## src/rtl/mem_pkg.sv

```systemverilog
// Shared encodings for the sub-word load/store sequencer.
// Holds the access-size codes and the FSM state type.
package mem_pkg;

   localparam logic [1:0] SZ_BYTE = 2'b00;
   localparam logic [1:0] SZ_HALF = 2'b01;
   localparam logic [1:0] SZ_WORD = 2'b10;

   typedef enum logic [2:0] {
      IDLE = 3'd0,
      RD   = 3'd1,
      WAIT = 3'd2,
      WR   = 3'd3,
      RESP = 3'd4
   } state_e;

endpackage

```

## src/rtl/subword_lane.sv

```systemverilog
// Combinational lane logic: load extraction with sign/zero extension
// and store merge of a byte/half into a read word.
// Ports: word_i (RAM word), size_i, addr_i (low addr bits), sign_i,
//        wdata_i (right-justified store data); ld_o (load value),
//        st_o (merged store word).
module subword_lane
   import mem_pkg::*;
(
   input  logic [31:0] word_i,
   input  logic [1:0]  size_i,
   input  logic [1:0]  addr_i,
   input  logic        sign_i,
   input  logic [31:0] wdata_i,
   output logic [31:0] ld_o,
   output logic [31:0] st_o
);

   logic [7:0]  b;
   logic [15:0] h;

   always_comb begin
      unique case (addr_i)
         2'd0:    b = word_i[7:0];
         2'd1:    b = word_i[15:8];
         2'd2:    b = word_i[23:16];
         default: b = word_i[31:24];
      endcase
      // bit 0 is ignored for halves: aligns down to 2 bytes
      h = addr_i[1] ? word_i[31:16] : word_i[15:0];
   end

   always_comb begin
      ld_o = word_i;
      st_o = wdata_i;
      unique case (size_i)
         SZ_BYTE: begin
            ld_o = {{24{sign_i & b[7]}}, b};
            st_o = word_i;
            st_o[{addr_i, 3'b000} +: 8] = wdata_i[7:0];
         end
         SZ_HALF: begin
            ld_o = {{16{sign_i & h[15]}}, h};
            st_o = word_i;
            st_o[{addr_i[1], 4'b0000} +: 16] = wdata_i[15:0];
         end
         default: begin
            ld_o = word_i;
            st_o = wdata_i;
         end
      endcase
   end

endmodule

```

## src/rtl/mem_subword_unit.sv

```systemverilog
// Multi-cycle byte/half/word load-store sequencer in front of a
// word-only synchronous RAM; sub-word stores use read-modify-write.
// Ports: clk, rst_n (sync, active-low); req_* request (valid/ready);
//        resp_* one-cycle completion; mem_* RAM strobes/addr/data.
// Option: define MISALIGN_TRAP_EN to trap misaligned half/word
//         accesses with resp_err instead of aligning them down.
module mem_subword_unit
   import mem_pkg::*;
#(
   parameter int MEM_LAT = 1,
   parameter int ADDR_W  = 32
) (
   input  logic              clk,
   input  logic              rst_n,
   input  logic              req_valid,
   output logic              req_ready,
   input  logic              req_we,
   input  logic [1:0]        req_size,
   input  logic              req_sign,
   input  logic [ADDR_W-1:0] req_addr,
   input  logic [31:0]       req_wdata,
   output logic              resp_valid,
   output logic [31:0]       resp_rdata,
   output logic              resp_err,
   output logic              mem_en,
   output logic              mem_we,
   output logic [ADDR_W-1:0] mem_addr,
   output logic [31:0]       mem_wdata,
   input  logic [31:0]       mem_rdata
);

   localparam logic [2:0] LAT_M1 = 3'(MEM_LAT - 1);

   state_e            state_q, state_d;
   logic [2:0]        cnt_q, cnt_d;
   logic              we_q, we_d;
   logic [1:0]        size_q, size_d;
   logic              sign_q, sign_d;
   logic [ADDR_W-1:0] addr_q, addr_d;
   logic [31:0]       wdata_q, wdata_d;
   logic [31:0]       rdata_q, rdata_d;
   logic              err_q, err_d;

   logic [1:0]  req_sz;
   logic        misal;
   logic [31:0] ld_val;
   logic [31:0] st_word;

   // size 11 is folded into word at capture
   assign req_sz = (req_size == 2'b11) ? SZ_WORD : req_size;
   assign misal  = ((req_sz == SZ_HALF) && req_addr[0]) ||
                   ((req_sz == SZ_WORD) && (req_addr[1:0] != 2'b00));

   subword_lane u_lane (
      .word_i  (rdata_q),
      .size_i  (size_q),
      .addr_i  (addr_q[1:0]),
      .sign_i  (sign_q),
      .wdata_i (wdata_q),
      .ld_o    (ld_val),
      .st_o    (st_word)
   );

   always_ff @(posedge clk) begin
      if (!rst_n) begin
         state_q <= IDLE;
         cnt_q   <= '0;
         we_q    <= 1'b0;
         size_q  <= SZ_BYTE;
         sign_q  <= 1'b0;
         addr_q  <= '0;
         wdata_q <= '0;
         rdata_q <= '0;
         err_q   <= 1'b0;
      end else begin
         state_q <= state_d;
         cnt_q   <= cnt_d;
         we_q    <= we_d;
         size_q  <= size_d;
         sign_q  <= sign_d;
         addr_q  <= addr_d;
         wdata_q <= wdata_d;
         rdata_q <= rdata_d;
         err_q   <= err_d;
      end
   end

   always_comb begin
      state_d = state_q;
      cnt_d   = cnt_q;
      we_d    = we_q;
      size_d  = size_q;
      sign_d  = sign_q;
      addr_d  = addr_q;
      wdata_d = wdata_q;
      rdata_d = rdata_q;
      err_d   = err_q;
      unique case (state_q)
         IDLE: begin
            if (req_valid) begin
               we_d    = req_we;
               size_d  = req_sz;
               sign_d  = req_sign;
               addr_d  = req_addr;
               wdata_d = req_wdata;
               err_d   = 1'b0;
               if (req_we && (req_sz == SZ_WORD)) state_d = WR;
               else                               state_d = RD;
`ifdef MISALIGN_TRAP_EN
               if (misal) begin
                  state_d = RESP;
                  err_d   = 1'b1;
               end
`endif
            end
         end
         RD: begin
            cnt_d   = LAT_M1;
            state_d = WAIT;
         end
         WAIT: begin
            if (cnt_q == 3'd0) begin
               rdata_d = mem_rdata;
               state_d = we_q ? WR : RESP;
            end else begin
               cnt_d = cnt_q - 3'd1;
            end
         end
         WR:      state_d = RESP;
         RESP:    state_d = IDLE;
         default: state_d = IDLE;
      endcase
   end

   always_comb begin
      req_ready  = (state_q == IDLE);
      mem_en     = (state_q == RD) || (state_q == WR);
      mem_we     = (state_q == WR);
      mem_addr   = mem_en ? {addr_q[ADDR_W-1:2], 2'b00} : '0;
      mem_wdata  = '0;
      if (mem_we)
         mem_wdata = (size_q == SZ_WORD) ? wdata_q : st_word;
      resp_valid = (state_q == RESP);
      resp_rdata = (resp_valid && !we_q && !err_q) ? ld_val : '0;
`ifdef MISALIGN_TRAP_EN
      resp_err   = resp_valid && err_q;
`else
      resp_err   = 1'b0;
`endif
   end

   logic unused_misal;
   assign unused_misal = misal;

endmodule

```

## config.mk

```make
export PLATFORM = ihp-sg13g2
export DESIGN_NAME = mem_subword_unit
export DESIGN_NICKNAME = d
export VERILOG_FILES = /design/src/rtl/mem_pkg.sv /design/src/rtl/subword_lane.sv /design/src/rtl/mem_subword_unit.sv
export SDC_FILE = /design/constraint.sdc
export NUM_CORES = 1
export LEC_CHECK = 0
export ABC_CLOCK_PERIOD_IN_PS = 1480
export BUFFER_PORTS_ARGS = -buffer_cell sg13g2_buf_2
export CAP_MARGIN = 20
export CORE_MARGIN = 35
export CORE_UTILIZATION = 40
export DETAILED_ROUTE_END_ITERATION = 16
export PLACE_DENSITY = 0.64
export SLEW_MARGIN = 15
export SYNTH_ARGS = -nofsm -noshare
export SYNTH_HDL_FRONTEND = slang
export SYNTH_SLANG_ARGS = --single-unit
```

## constraint.sdc

```tcl
create_clock -name clk -period 1.48 [get_ports clk]
set_input_delay 0.148 -clock clk [delete_from_list [all_inputs] [get_ports clk]]
set_output_delay 0.148 -clock clk [all_outputs]
set_load 0.02 [all_outputs]
```

# Word-level counts from Yosys, hierarchy flattened
# Cells that the tools add are included.
[word_totals]
regBits = 106
latchBits = 0
ramBits = 0
romBits = 0
inputBits = 103
n_memories = 0
[op_classes]
add_sub_neg = 3
n_mul = 0
div_mod_pow = 0
order_cmp = 0
eq_ne = 13
n_shift = 4
mux = 18
n_bitwise = 2
n_reduce_logical = 13
[op_table]
columns = ["op", "count"]
rows = [
  ["32-bit 2-to-1 mux", 4],
  ["32-bit one-hot mux with 2 select lines", 2],
  ["32-bit bitwise mux", 2],
  ["16-bit by 7-bit variable shift with 32-bit output (first input constant)", 1],
  ["8-bit by 7-bit variable shift with 32-bit output (first input constant)", 1],
  ["16-bit by 7-bit variable part select with 32-bit output", 1],
  ["8-bit by 7-bit variable part select with 32-bit output", 1],
  ["8-bit one-hot mux with 3 select lines", 1],
  ["16-bit 2-to-1 mux", 1],
  ["5-bit negation with 7-bit output", 2],
  ["3-bit 2-to-1 mux", 4],
  ["3-bit one-hot mux with 4 select lines", 1],
  ["2-bit == test (second input constant)", 4],
  ["2-bit AND reduction", 4],
  ["3-bit by 2-bit == test with 1-bit output (second input constant)", 2],
  ["3-bit zero test", 2],
  ["2-bit inequality test (second input constant)", 3],
  ["3-bit one-hot mux with 2 select lines", 1],
  ["2-bit by 1-bit == test with 1-bit output (second input constant)", 2],
  ["2-bit zero test", 2],
  ["2-bit 2-to-1 mux", 2],
  ["3-bit by 1-bit == test with 1-bit output (second input constant)", 1],
  ["3-bit == test (second input constant)", 1],
  ["3-bit by 1-bit subtractor with 3-bit output (second input constant)", 1],
  ["5 further kinds", 7],
]

# Longest topological paths before layout
# Gate-level depths: netlist of run 1.
[logic_depth]
word_depth = 7
ltp_mapped = 9

# Hierarchy
# Synthesis of run 1 repeated with hierarchy kept, for this count alone.
[unflattened]
cells_unflattened = 892
area_unflattened_um2 = 12897.0
[by_module_without_submodules]
columns = ["mod", "n_inst", "cells_per_inst", "area_per_inst_um2", "seq_area_each_um2"]
rows = [
  ["mem_subword_unit", 1, 683, 10452.8, 5192.8],
  ["subword_lane", 1, 209, 2444.2, 0.0],
]

# Worst setup path after synthesis of run 1
# OpenSTA, ideal clock, no wires.
[synth_path]
path_kind = "flip-flop to output port"
startpoint = "reg state_q[1]"
endpoint = "out resp_rdata[22]"
t_arrival_ps = 931
slack_ps = 401
path_stages_with_launch = 8
cell_sequence = "dfrbpq_1 buf_16 nor2_1 and2_1 nand2b_1 buf_2 buf_2 a21oi_1"
[synth_via]
elab_chain_cells = 3
[synth_rtl]
columns = ["element", "line_no", "rtl"]
rows = [
  ["from (decl)", "mem_subword_unit.sv:34", "state_e state_q, state_d;"],
  ["from (signal assigned)", "mem_subword_unit.sv:76", "state_q <= state_d;"],
  ["3-bit == test", "mem_subword_unit.sv:143", "resp_valid = (state_q == RESP);"],
  ["net resp_valid", "mem_subword_unit.sv:22", "output logic resp_valid,"],
  ["1-bit logical AND", "mem_subword_unit.sv:144", "resp_rdata = (resp_valid && !we_q && !err_q) ? ld_val : '0;"],
  ["32-bit 2-to-1 mux", "mem_subword_unit.sv:144", ""],
  ["to (decl)", "mem_subword_unit.sv:23", "output logic [31:0] resp_rdata,"],
]
# The timed path passes the listed nets, and every way through them passes these cells.

# Final worst setup path of run 1
[layout_path]
startpoint = "reg addr_q[1]"
endpoint = "out resp_rdata[28]"
[layout_via]
elab_chain_cells = 5
[layout_rtl]
columns = ["element", "line_no", "rtl"]
rows = [
  ["from (decl)", "mem_subword_unit.sv:39", "logic [ADDR_W-1:0] addr_q, addr_d;"],
  ["from (signal assigned)", "mem_subword_unit.sv:81", "addr_q <= addr_d;"],
  ["2-bit == test (tied with other cells)", "subword_lane.sv:22", "unique case (addr_i)"],
  ["8-bit one-hot mux with 3 select lines", "subword_lane.sv:22", ""],
  ["1-bit AND", "subword_lane.sv:37", "ld_o = {{24{sign_i & b[7]}}, b};"],
  ["32-bit one-hot mux with 2 select lines *", "subword_lane.sv:35", "unique case (size_i)"],
  ["32-bit 2-to-1 mux *", "mem_subword_unit.sv:144", ""],
]
# Mark *: on every way between the ends. The rest lies on a longest branch, timed or not.

==> metrics, run 1 <==
Critical path origin addr_q[1]; RSZ-0062 raised after global routing yes; Worst Setup End Kind primary output; Post-Syn Area per Cell 15.3 um^2; diodes inserted 0; GP Congestion 0.568; Max Cap Viol 0; Global Route Usage Sum 0.0795; Buffers & Inverters on Critical Path 3; Peak Freq 693 MHz; CTS tree done; Horiz. Die Dim 243 um; clk root buf buf_8; Initial Utilization 0.408; clock skew 0.00651 ns; startpoint types register; Post-Syn Instances 786; commonest non-fill, non-tap cells in the layout buf_2 (213), nand2_1 (132), tiehi (106); VDD IR max 17400 uV; vias in the first global route 6724; clock latency on the worst-skew pair 0.30 ns; P&R area growth vs syn 35.4%; largest stage delay on the critical path 0.21 ns; CTS buffer count 17; Hold Path Stages 3; Synth Flop Type dfrbpq_1; Top Ports 204; worst-case clock buffer depth 2; initial drt markers 446; area leader, netlist dfrbpq_1; Slew headroom 0.911; hold_ws 0.0234 ns; worst path cell trace buf_8, mux2_1, mux2_1, nand2_2, buf_1, a21oi_1, buf_2; drt via density 5.66; final wirelength 36.7 mm; max-fanout violation count 1; dpl cell area 0.0145 mm^2; violated checks max-fanout violations; drt first pass iters 5; synthesized cell area 0.0120 mm^2; H-tree Lvls 4; Yosys cell types 36; largest net degree at the start of global routing 17; average routed wire per standard cell 31.2 um; Final Cell Area 0.0163 mm^2; combined area of the multi-input logic cells 0.00602 mm^2; Clock power frac 0.312; core area 0.0295 mm^2; WS Path Type register to primary output; Synth top area share 0.432; min-delay worst type input port to register; port bufs 200; status finished, violations left; Die Ht 243 um; Final ANT Viol Nets 0; number of fill cells 1686; WHS Endpoint wdata_q[23]; Worst-path clk slew 0.03 ns; sw frac 0.204; CP max FO 7; Hold Vio Cnt, Final 0; Synth Warn # 1; # clock sinks 106; required time worst endpoint 1.33 ns; first-pass GRT wire length 51.2 mm; setup violation total in the final timing report 0; initial antenna violation count 0; register area share after synthesis 0.432; reg-to-reg startpoint state_q[2]; Period minus WS final 1.44 ns; final HPWL from detailed placement 30.0 mm; fin. max-slew vios 0; # DRC 0; Final period util 0.975; routed vias 6664; Tightest Pin Transition 0.224 ns; FF/Latch Area 0.00520 mm^2; Worst Reg2Reg Path Length in Cells 8; R2R Path End wdata_q[17]; count of nets after finishing 1276; Hold Crit Start req_wdata[23]; Yosys reg bits 106; family with the most delay on the worst path buffers and inverters; fraction of layout cells with a size suffix above 1 0.280; reg2reg setup slack 0.20 ns; final core occ 0.552; CP dominant cell by count mux2_1; Combinational Power Share 0.144; Tapcells 0; Rows 45; internal power 0.00631 W; Switch Pwr 0.00161 W; Worst Path Arrival 1.29 ns; Synth area leaders dfrbpq_1 (43%), a21oi_1 (10%), nand2_1 (8.1%); Total Power 0.00792 W; Critical-path top delay cell dfrbpq_2; most common cell after layout, fill and taps aside buf_2; Pwr per Cell Area 487 mW/mm^2; GRT Residual Overflow 0; die area 0.0592 mm^2; P_leak 923 nW; Seq pwr share 0.544
synthesized netlist by cell type, types with 7 or more instances:
library cell and count:
a21o_1 19, a21oi_1 137, a22oi_1 28, and2_1 73
buf_1 35, buf_2 26, buf_8 9, dfrbpq_1 106
inv_1 7, mux2_1 52, nand2_1 134, nand3_1 80
nor2b_1 15, o21ai_1 11
flip-flops by register name, summed over array words and instances (netlist names):
register,flops
addr_q,32
rdata_q,32
wdata_q,32
cnt_q,3
state_q,3
size_q,2
sign_q,1
we_q,1
cell families (layout without fill, tap and decap cells):
logic type             count (synthesis)  count (layout)  synth area share
multiplexers                          54              54            0.0818
AO/OA/AOI/OAI                        201             201             0.164
AND/OR/NAND/NOR                      335             335             0.236
other                                  2             109           0.00121
buffers and inverters                 88             372            0.0851
flip-flops                           106             106             0.432
layout make-up:
class	instances	area share
multi-input cells	590	0.370
flip-flops and latches	106	0.320
repair buffers	342	0.211
tie cells	109	0.0486
clock buffers	17	0.0460
inverters	7	0.00245
clock inverters	6	0.00201
power by group through the flow:
stage,sequential (W),combinational (W),clock (W)
floorplan,0.00426,0.000821,0
global placement,0.00434,0.00102,0
detailed placement,0.00434,0.00103,0
CTS,0.00431,0.00107,0.00253
global route,0.00433,0.00125,0.00263
finish,0.00431,0.00114,0.00247
stage by stage:
| stage | std cells | worst slack [ns] | TNS [ns] |
|---|---|---|---|
| after global routing | 1177 | -0.0573 | -1.16 |
| after global placement | 1128 | 0.234 | 0 |
| after detailed placement | 1129 | 0.185 | 0 |
| after CTS | 1163 | 0.000107 | 0 |
| after floorplan | 893 | 0.401 | 0 |
| final | 1177 | 0.0371 | 0 |
timing repair:
item                                    CTS  global route
hold buffers                              1             1
setup buffers                            10            13
endpoints found under the setup margin   77            83
endpoints found under the hold margin     1             1
pin swaps                                 3            21
resized for setup                        38            90
worst max-delay path by stage:
stage,endpoint,cells past startpoint
floorplan,resp_rdata[22],7
global placement,resp_rdata[7],8
detailed placement,wdata_q[17],7
CTS,mem_wdata[5],7
global route,resp_rdata[6],6
finish,resp_rdata[28],7
worst register-to-register path, delay by kind of cell, from the launching register on:
kind / cells / stage delay (ns)
AND/OR/NAND/NOR: 2 / 0.24
flip-flops: 1 / 0.22
buffers and inverters: 5 / 0.62
AO/OA/AOI/OAI: 1 / 0.08
layer usage:
layer   vias to the layer above  wire length, um  part of all wire  global-route usage
Metal1                     3457                -                 -                   -
Metal2                     2988            19000              0.52               0.193
Metal3                      212            16300              0.44               0.130
Metal5                        -               57            0.0016                   0
Metal4                        7             1380             0.038             0.00161
(Power assumes the default switching activity.)
==> run 2: changes to the inputs <==
CAP_MARGIN = default   (was 20)
CORE_MARGIN = default   (was 35)
==> run 2 against run 1 <==
The run ends with max-fanout violations, negative setup slack unresolved. Wire length down 11%. Hold slack worse by 0.0033 ns. Global-route usage is 1.8 points higher. Critical path type unchanged. Sequential power is essentially flat. Critical path depth did not move. Total power is 0.66% higher. Utilization grew 1.6 points. Final area rose by 2.7%. Via count is 1.1% lower. Highest routed layer unchanged. Worst setup slack worse by 0.049 ns. Clock skew is 0.0014 ns lower.
==> metrics, run 2 (same netlist as run 1, synthesis figures left out) <==
Final period util 1.01; CTS tree done; clk root buf buf_8; violated checks max-fanout violations, negative setup slack; vias in the first global route 6781; most common cell after layout, fill and taps aside buf_2; core area 0.0294 mm^2; min-delay worst type input port to register; RSZ-0062 raised after global routing yes; initial antenna violation count 0; Metal4 routed WL 1.14 mm; largest registers addr_q: 32 flops, rdata_q: 32 flops, wdata_q: 32 flops; fin. max-slew vios 0; final HPWL from detailed placement 25.7 mm; Worst Setup End Kind primary output; required time worst endpoint 1.33 ns; Final ANT Viol Nets 0; Worst Path Arrival 1.34 ns; WS Path Type register to primary output; CP dominant cell by count mux2_1; P&R area growth vs syn 39.0%; setup violation total in the final timing report 4; Rows 45; Initial Utilization 0.409; Global Route Usage Sum 0.0972; P_leak 897 nW; max-fanout violation count 1; routed vias 6594; H-tree Lvls 4; Horiz. Die Dim 208 um; # DRC 0; FF/Latch Area 0.00521 mm^2; Worst Slack Setup Final -0.0122 ns; Slew headroom 0.897; diodes inserted 0; setup TNS -0.0240 ns; initial drt markers 310; Top Ports 204; Critical-path top delay cell dfrbpq_2; worst-case clock buffer depth 2; hold_ws 0.0200 ns; clock skew 0.00508 ns; VDD IR max 15700 uV; final wirelength 32.7 mm; WL Metal2 16.6 mm; Metal3 WL 14.9 mm; drt via density 5.54; reg2reg setup slack 0.22 ns; Max Cap Viol 0; CP max FO 8; fraction of layout cells with a size suffix above 1 0.297; Period minus WS final 1.49 ns; Worst Reg2Reg Path Length in Cells 6; Hold Path Stages 3; Pwr per Cell Area 477 mW/mm^2; GRT Residual Overflow 0; clock latency on the worst-skew pair 0.30 ns; die area 0.0434 mm^2; Hold Vio Cnt, Final 0; commonest non-fill, non-tap cells in the layout buf_2 (205), nand2_1 (132), tiehi (106); GP Congestion 0.555; port bufs 200; CTS buffer count 17; status finished, violations left; largest stage delay on the critical path 0.24 ns; count of nets after finishing 1290; Peak Freq 670 MHz; drt first pass iters 4; first-pass GRT wire length 46.9 mm; average routed wire per standard cell 27.5 um; Tightest Pin Transition 0.259 ns; combined area of the multi-input logic cells 0.00609 mm^2; Tapcells 0; largest net degree at the start of global routing 17; startpoint types register; Die Ht 208 um; number of fill cells 1678; # clock sinks 106; worst path cell trace buf_1, mux2_1, mux2_1, nand2_2, buf_4, a21oi_1, buf_2; Placed Cells incl. Taps 1127; Non-Filler Instances 1191; Worst-path clk slew 0.03 ns
==> run 2: path summary, 6_finish.rpt <==
check | end | start
max reg2reg | wdata_q[13] | state_q[2]
max | resp_rdata[22] | addr_q[1]
min reg2reg | addr_q[2] | addr_q[2]
min | wdata_q[23] | req_wdata[23]
==> run 2: what timing repair did <==
action / in CTS / in global routing
cloned: 0 / 0
setup endpoints to repair: 92 / 91
setup buffers: 9 / 20
resized for setup: 40 / 112
pin swaps: 1 / 22
hold buffers: 11 / 1
hold endpoints to repair: 11 / 1
==> run 2: metrics by stage <==
stage | setup slack [ns] | total power [W] | area, um^2 | utilization
finish | -0.0122 | 0.00797 | 16700 | 0.569
CTS | -0.00660 | 0.00792 | 15800 | 0.536
global route | -0.0843 | 0.00825 | 16700 | 0.569
global placement | 0.112 | 0.00535 | 14500 | 0.495
floorplan | 0.401 | 0.00508 | 12800 | -
detailed placement | 0.113 | 0.00536 | 14500 | 0.495
==> run 2: layout make-up <==
| class | instances | area share |
|---|---|---|
| tie | 109 | 0.0473 |
| clock inverter | 6 | 0.00195 |
| multi-input combinational | 590 | 0.365 |
| clock buffer | 17 | 0.0448 |
| sequential | 106 | 0.311 |
| timing repair buffer | 356 | 0.227 |
| inverter | 7 | 0.00239 |
==> run 2: metal layers <==
layer / vias up / GRT usage / part of all wire
Metal1: 3477 / - / -
Metal4: 4 / 0.00492 / 0.035
Metal5: - / 0 / 0.00083
Metal3: 162 / 0.163 / 0.46
Metal2: 2951 / 0.227 / 0.51
==> run 2: critical path, delay by kind of cell, from the launching register on <==
family | cells | cell delay (ns)
multiplexers | 2 | 0.30
flip-flops | 1 | 0.24
AND/OR/NAND/NOR | 1 | 0.07
buffers and inverters | 3 | 0.35
AO/OA/AOI/OAI | 1 | 0.08
==> run 2: power by group <==
part | internal, W | total [W] | switching, W
clock network | 0.00163 | 0.00249 | 0.000861
logic | 0.000554 | 0.00117 | 0.000618
registers | 0.00416 | 0.00431 | 0.000142
total | 0.00635 | 0.00797 | 0.00162
==> run 3: changes to the inputs <==
CORE_ASPECT_RATIO = 1.2   (was default)
SLEW_MARGIN = default   (was 15)
==> run 3 against run 2 <==
The flow finishes with violations (max-fanout violations). Sequential power is essentially flat. Non-clock buffer count grew 2. Die area grew 0.12%. First-iteration DRC count grew 16%. Clock-buffer cell count is the same. Total power grew 0.63%. Sequential share of layout area is essentially flat. Clock power is essentially flat. Largest power group unchanged.
==> metrics, run 3 (same netlist as run 1, synthesis figures left out) <==
status finished, violations left; violated checks max-fanout violations; # DRC 0; Final ANT Viol Nets 0; Tapcells 0; GRT Residual Overflow 0; final core occ 0.571; Tightest Pin Transition 0.253 ns; max-fanout violation count 1; Horiz. Die Dim 193 um; Placed Cells incl. Taps 1126; Metal3 WL 13.8 mm; Die Ht 225 um; die area 0.0435 mm^2; # clock sinks 106; min-delay worst type input port to register; port bufs 200; P_leak 893 nW; average routed wire per standard cell 27.0 um; drt first pass iters 4; Slew headroom 0.899; CTS buffer count 17; final HPWL from detailed placement 25.5 mm; Pwr per Cell Area 480 mW/mm^2; count of nets after finishing 1292; required time worst endpoint 1.33 ns; RSZ-0062 raised after global routing yes; Metal4 routed WL 1.10 mm; Global Route Usage Sum 0.0959; Peak Freq 681 MHz; Worst-path clk slew 0.03 ns; initial drt markers 359; Max Cap Viol 0; largest net degree at the start of global routing 17; startpoint types register; VDD IR max 17400 uV; most common cell after layout, fill and taps aside buf_2; reg2reg setup slack 0.18 ns; routed vias 6702; Critical-path top delay cell dfrbpq_2; Worst Reg2Reg Path Length in Cells 7; diodes inserted 0; Period minus WS final 1.47 ns; H-tree Lvls 4; worst-case clock buffer depth 2; R2R Path End wdata_q[23]; vias in the first global route 6676; Rows 49; Hold Vio Cnt, Final 0; largest registers addr_q: 32 flops, rdata_q: 32 flops, wdata_q: 32 flops; clock skew 0.00501 ns; final wirelength 32.3 mm; reg-to-reg startpoint state_q[1]; CP dominant cell by count buf_8; fin. max-slew vios 0; WS Path Type register to primary output; CTS tree done; GP Congestion 0.545; CP max FO 8; setup violation total in the final timing report 0; P&R area growth vs syn 38.9%; Worst Setup End Kind primary output; WL Metal2 17.3 mm; clk root buf buf_8; Worst Slack Setup Final 0.0121 ns; Top Ports 204; number of fill cells 1632; core area 0.0292 mm^2; initial antenna violation count 0; Hold Crit Start req_addr[24]; fraction of layout cells with a size suffix above 1 0.288; first-pass GRT wire length 46.9 mm; worst path cell trace buf_8, nor2b_2, buf_8, and2_2, a22oi_1, a21oi_1, buf_2; Hold Path Stages 3; commonest non-fill, non-tap cells in the layout buf_2 (216), nand2_1 (125), a21oi_1 (106), tiehi (106), dfrbpq_1 (103); largest stage delay on the critical path 0.24 ns; Worst Path Arrival 1.32 ns; WHS Endpoint addr_q[24]; Final period util 0.992; drt via density 5.62; clock latency on the worst-skew pair 0.31 ns; pre-CTS WS 0.134 ns; Non-Filler Instances 1193; Initial Utilization 0.411
run 3: cell types whose count changed in the layout (fill, tap and decap cells not counted), sizes merged:
cell and delta:
buf -15, dlygate4sd3 +17
run 3: repair_timing:
| item | 4_1_cts | 5_1_grt |
|---|---|---|
| setup buffers | 7 | 9 |
| pin swaps | 4 | 38 |
| hold buffers | 17 | 12 |
| endpoints found under the hold margin | 17 | 12 |
| gates resized for setup | 48 | 97 |
| setup endpoints to repair | 77 | 109 |
run 3: power by group:
group,switching [W],internal (W)
Sequential,0.000143,0.00416
Combinational,0.000624,0.000590
Clock,0.000871,0.00163
Total,0.00164,0.00638
run 3: how the worst max path moves through the flow:
stage,from,to,slack [ns],cells after the start
finish,addr_q[1],resp_rdata[5],0.01,7
global route,addr_q[1],resp_rdata[5],-0.08,7
CTS,addr_q[1],resp_rdata[6],-0.02,7
detailed placement,state_q[1],addr_q[9],0.13,7
global placement,state_q[2],addr_q[22],0.14,7
floorplan,state_q[1],resp_rdata[22],0.40,7
run 3: per-stage QoR:
step                cell area [um^2]  hold WS [ns]  setup TNS, ns  total power [W]
floorplan                      12800         0.257              0          0.00508
global placement               14500         0.286              0          0.00536
detailed placement             14500         0.291              0          0.00537
CTS                            15800      0.000104        -0.0438          0.00795
global route                   16700      0.000642          -1.53          0.00831
finish                         16700        0.0220              0          0.00802
run 3: cell type report:
class                      instances  area, um^2  share of cell area
clock buffer                      17         749              0.0449
clock inverter                     6        32.7             0.00196
inverter                           7        39.9             0.00239
multi-input combinational        590        6040               0.362
sequential                       106        5200               0.311
tie                              109         791              0.0474
timing repair buffer             358        3850               0.231
run 3: routing by layer:
layer | GRT usage | vias to the layer above | part of all wire
Metal1 | - | 3495 | -
Metal4 | 0.00139 | 3 | 0.034
Metal3 | 0.147 | 177 | 0.43
Metal2 | 0.244 | 3027 | 0.54
Metal5 | 0 | - | 0.0010
run 3: critical path: cells and delay by family (launching register included):
family / cells / cell delay (ns)
compound gates: 2 / 0.19
flops: 1 / 0.24
simple gates: 2 / 0.25
buf+inv: 3 / 0.34
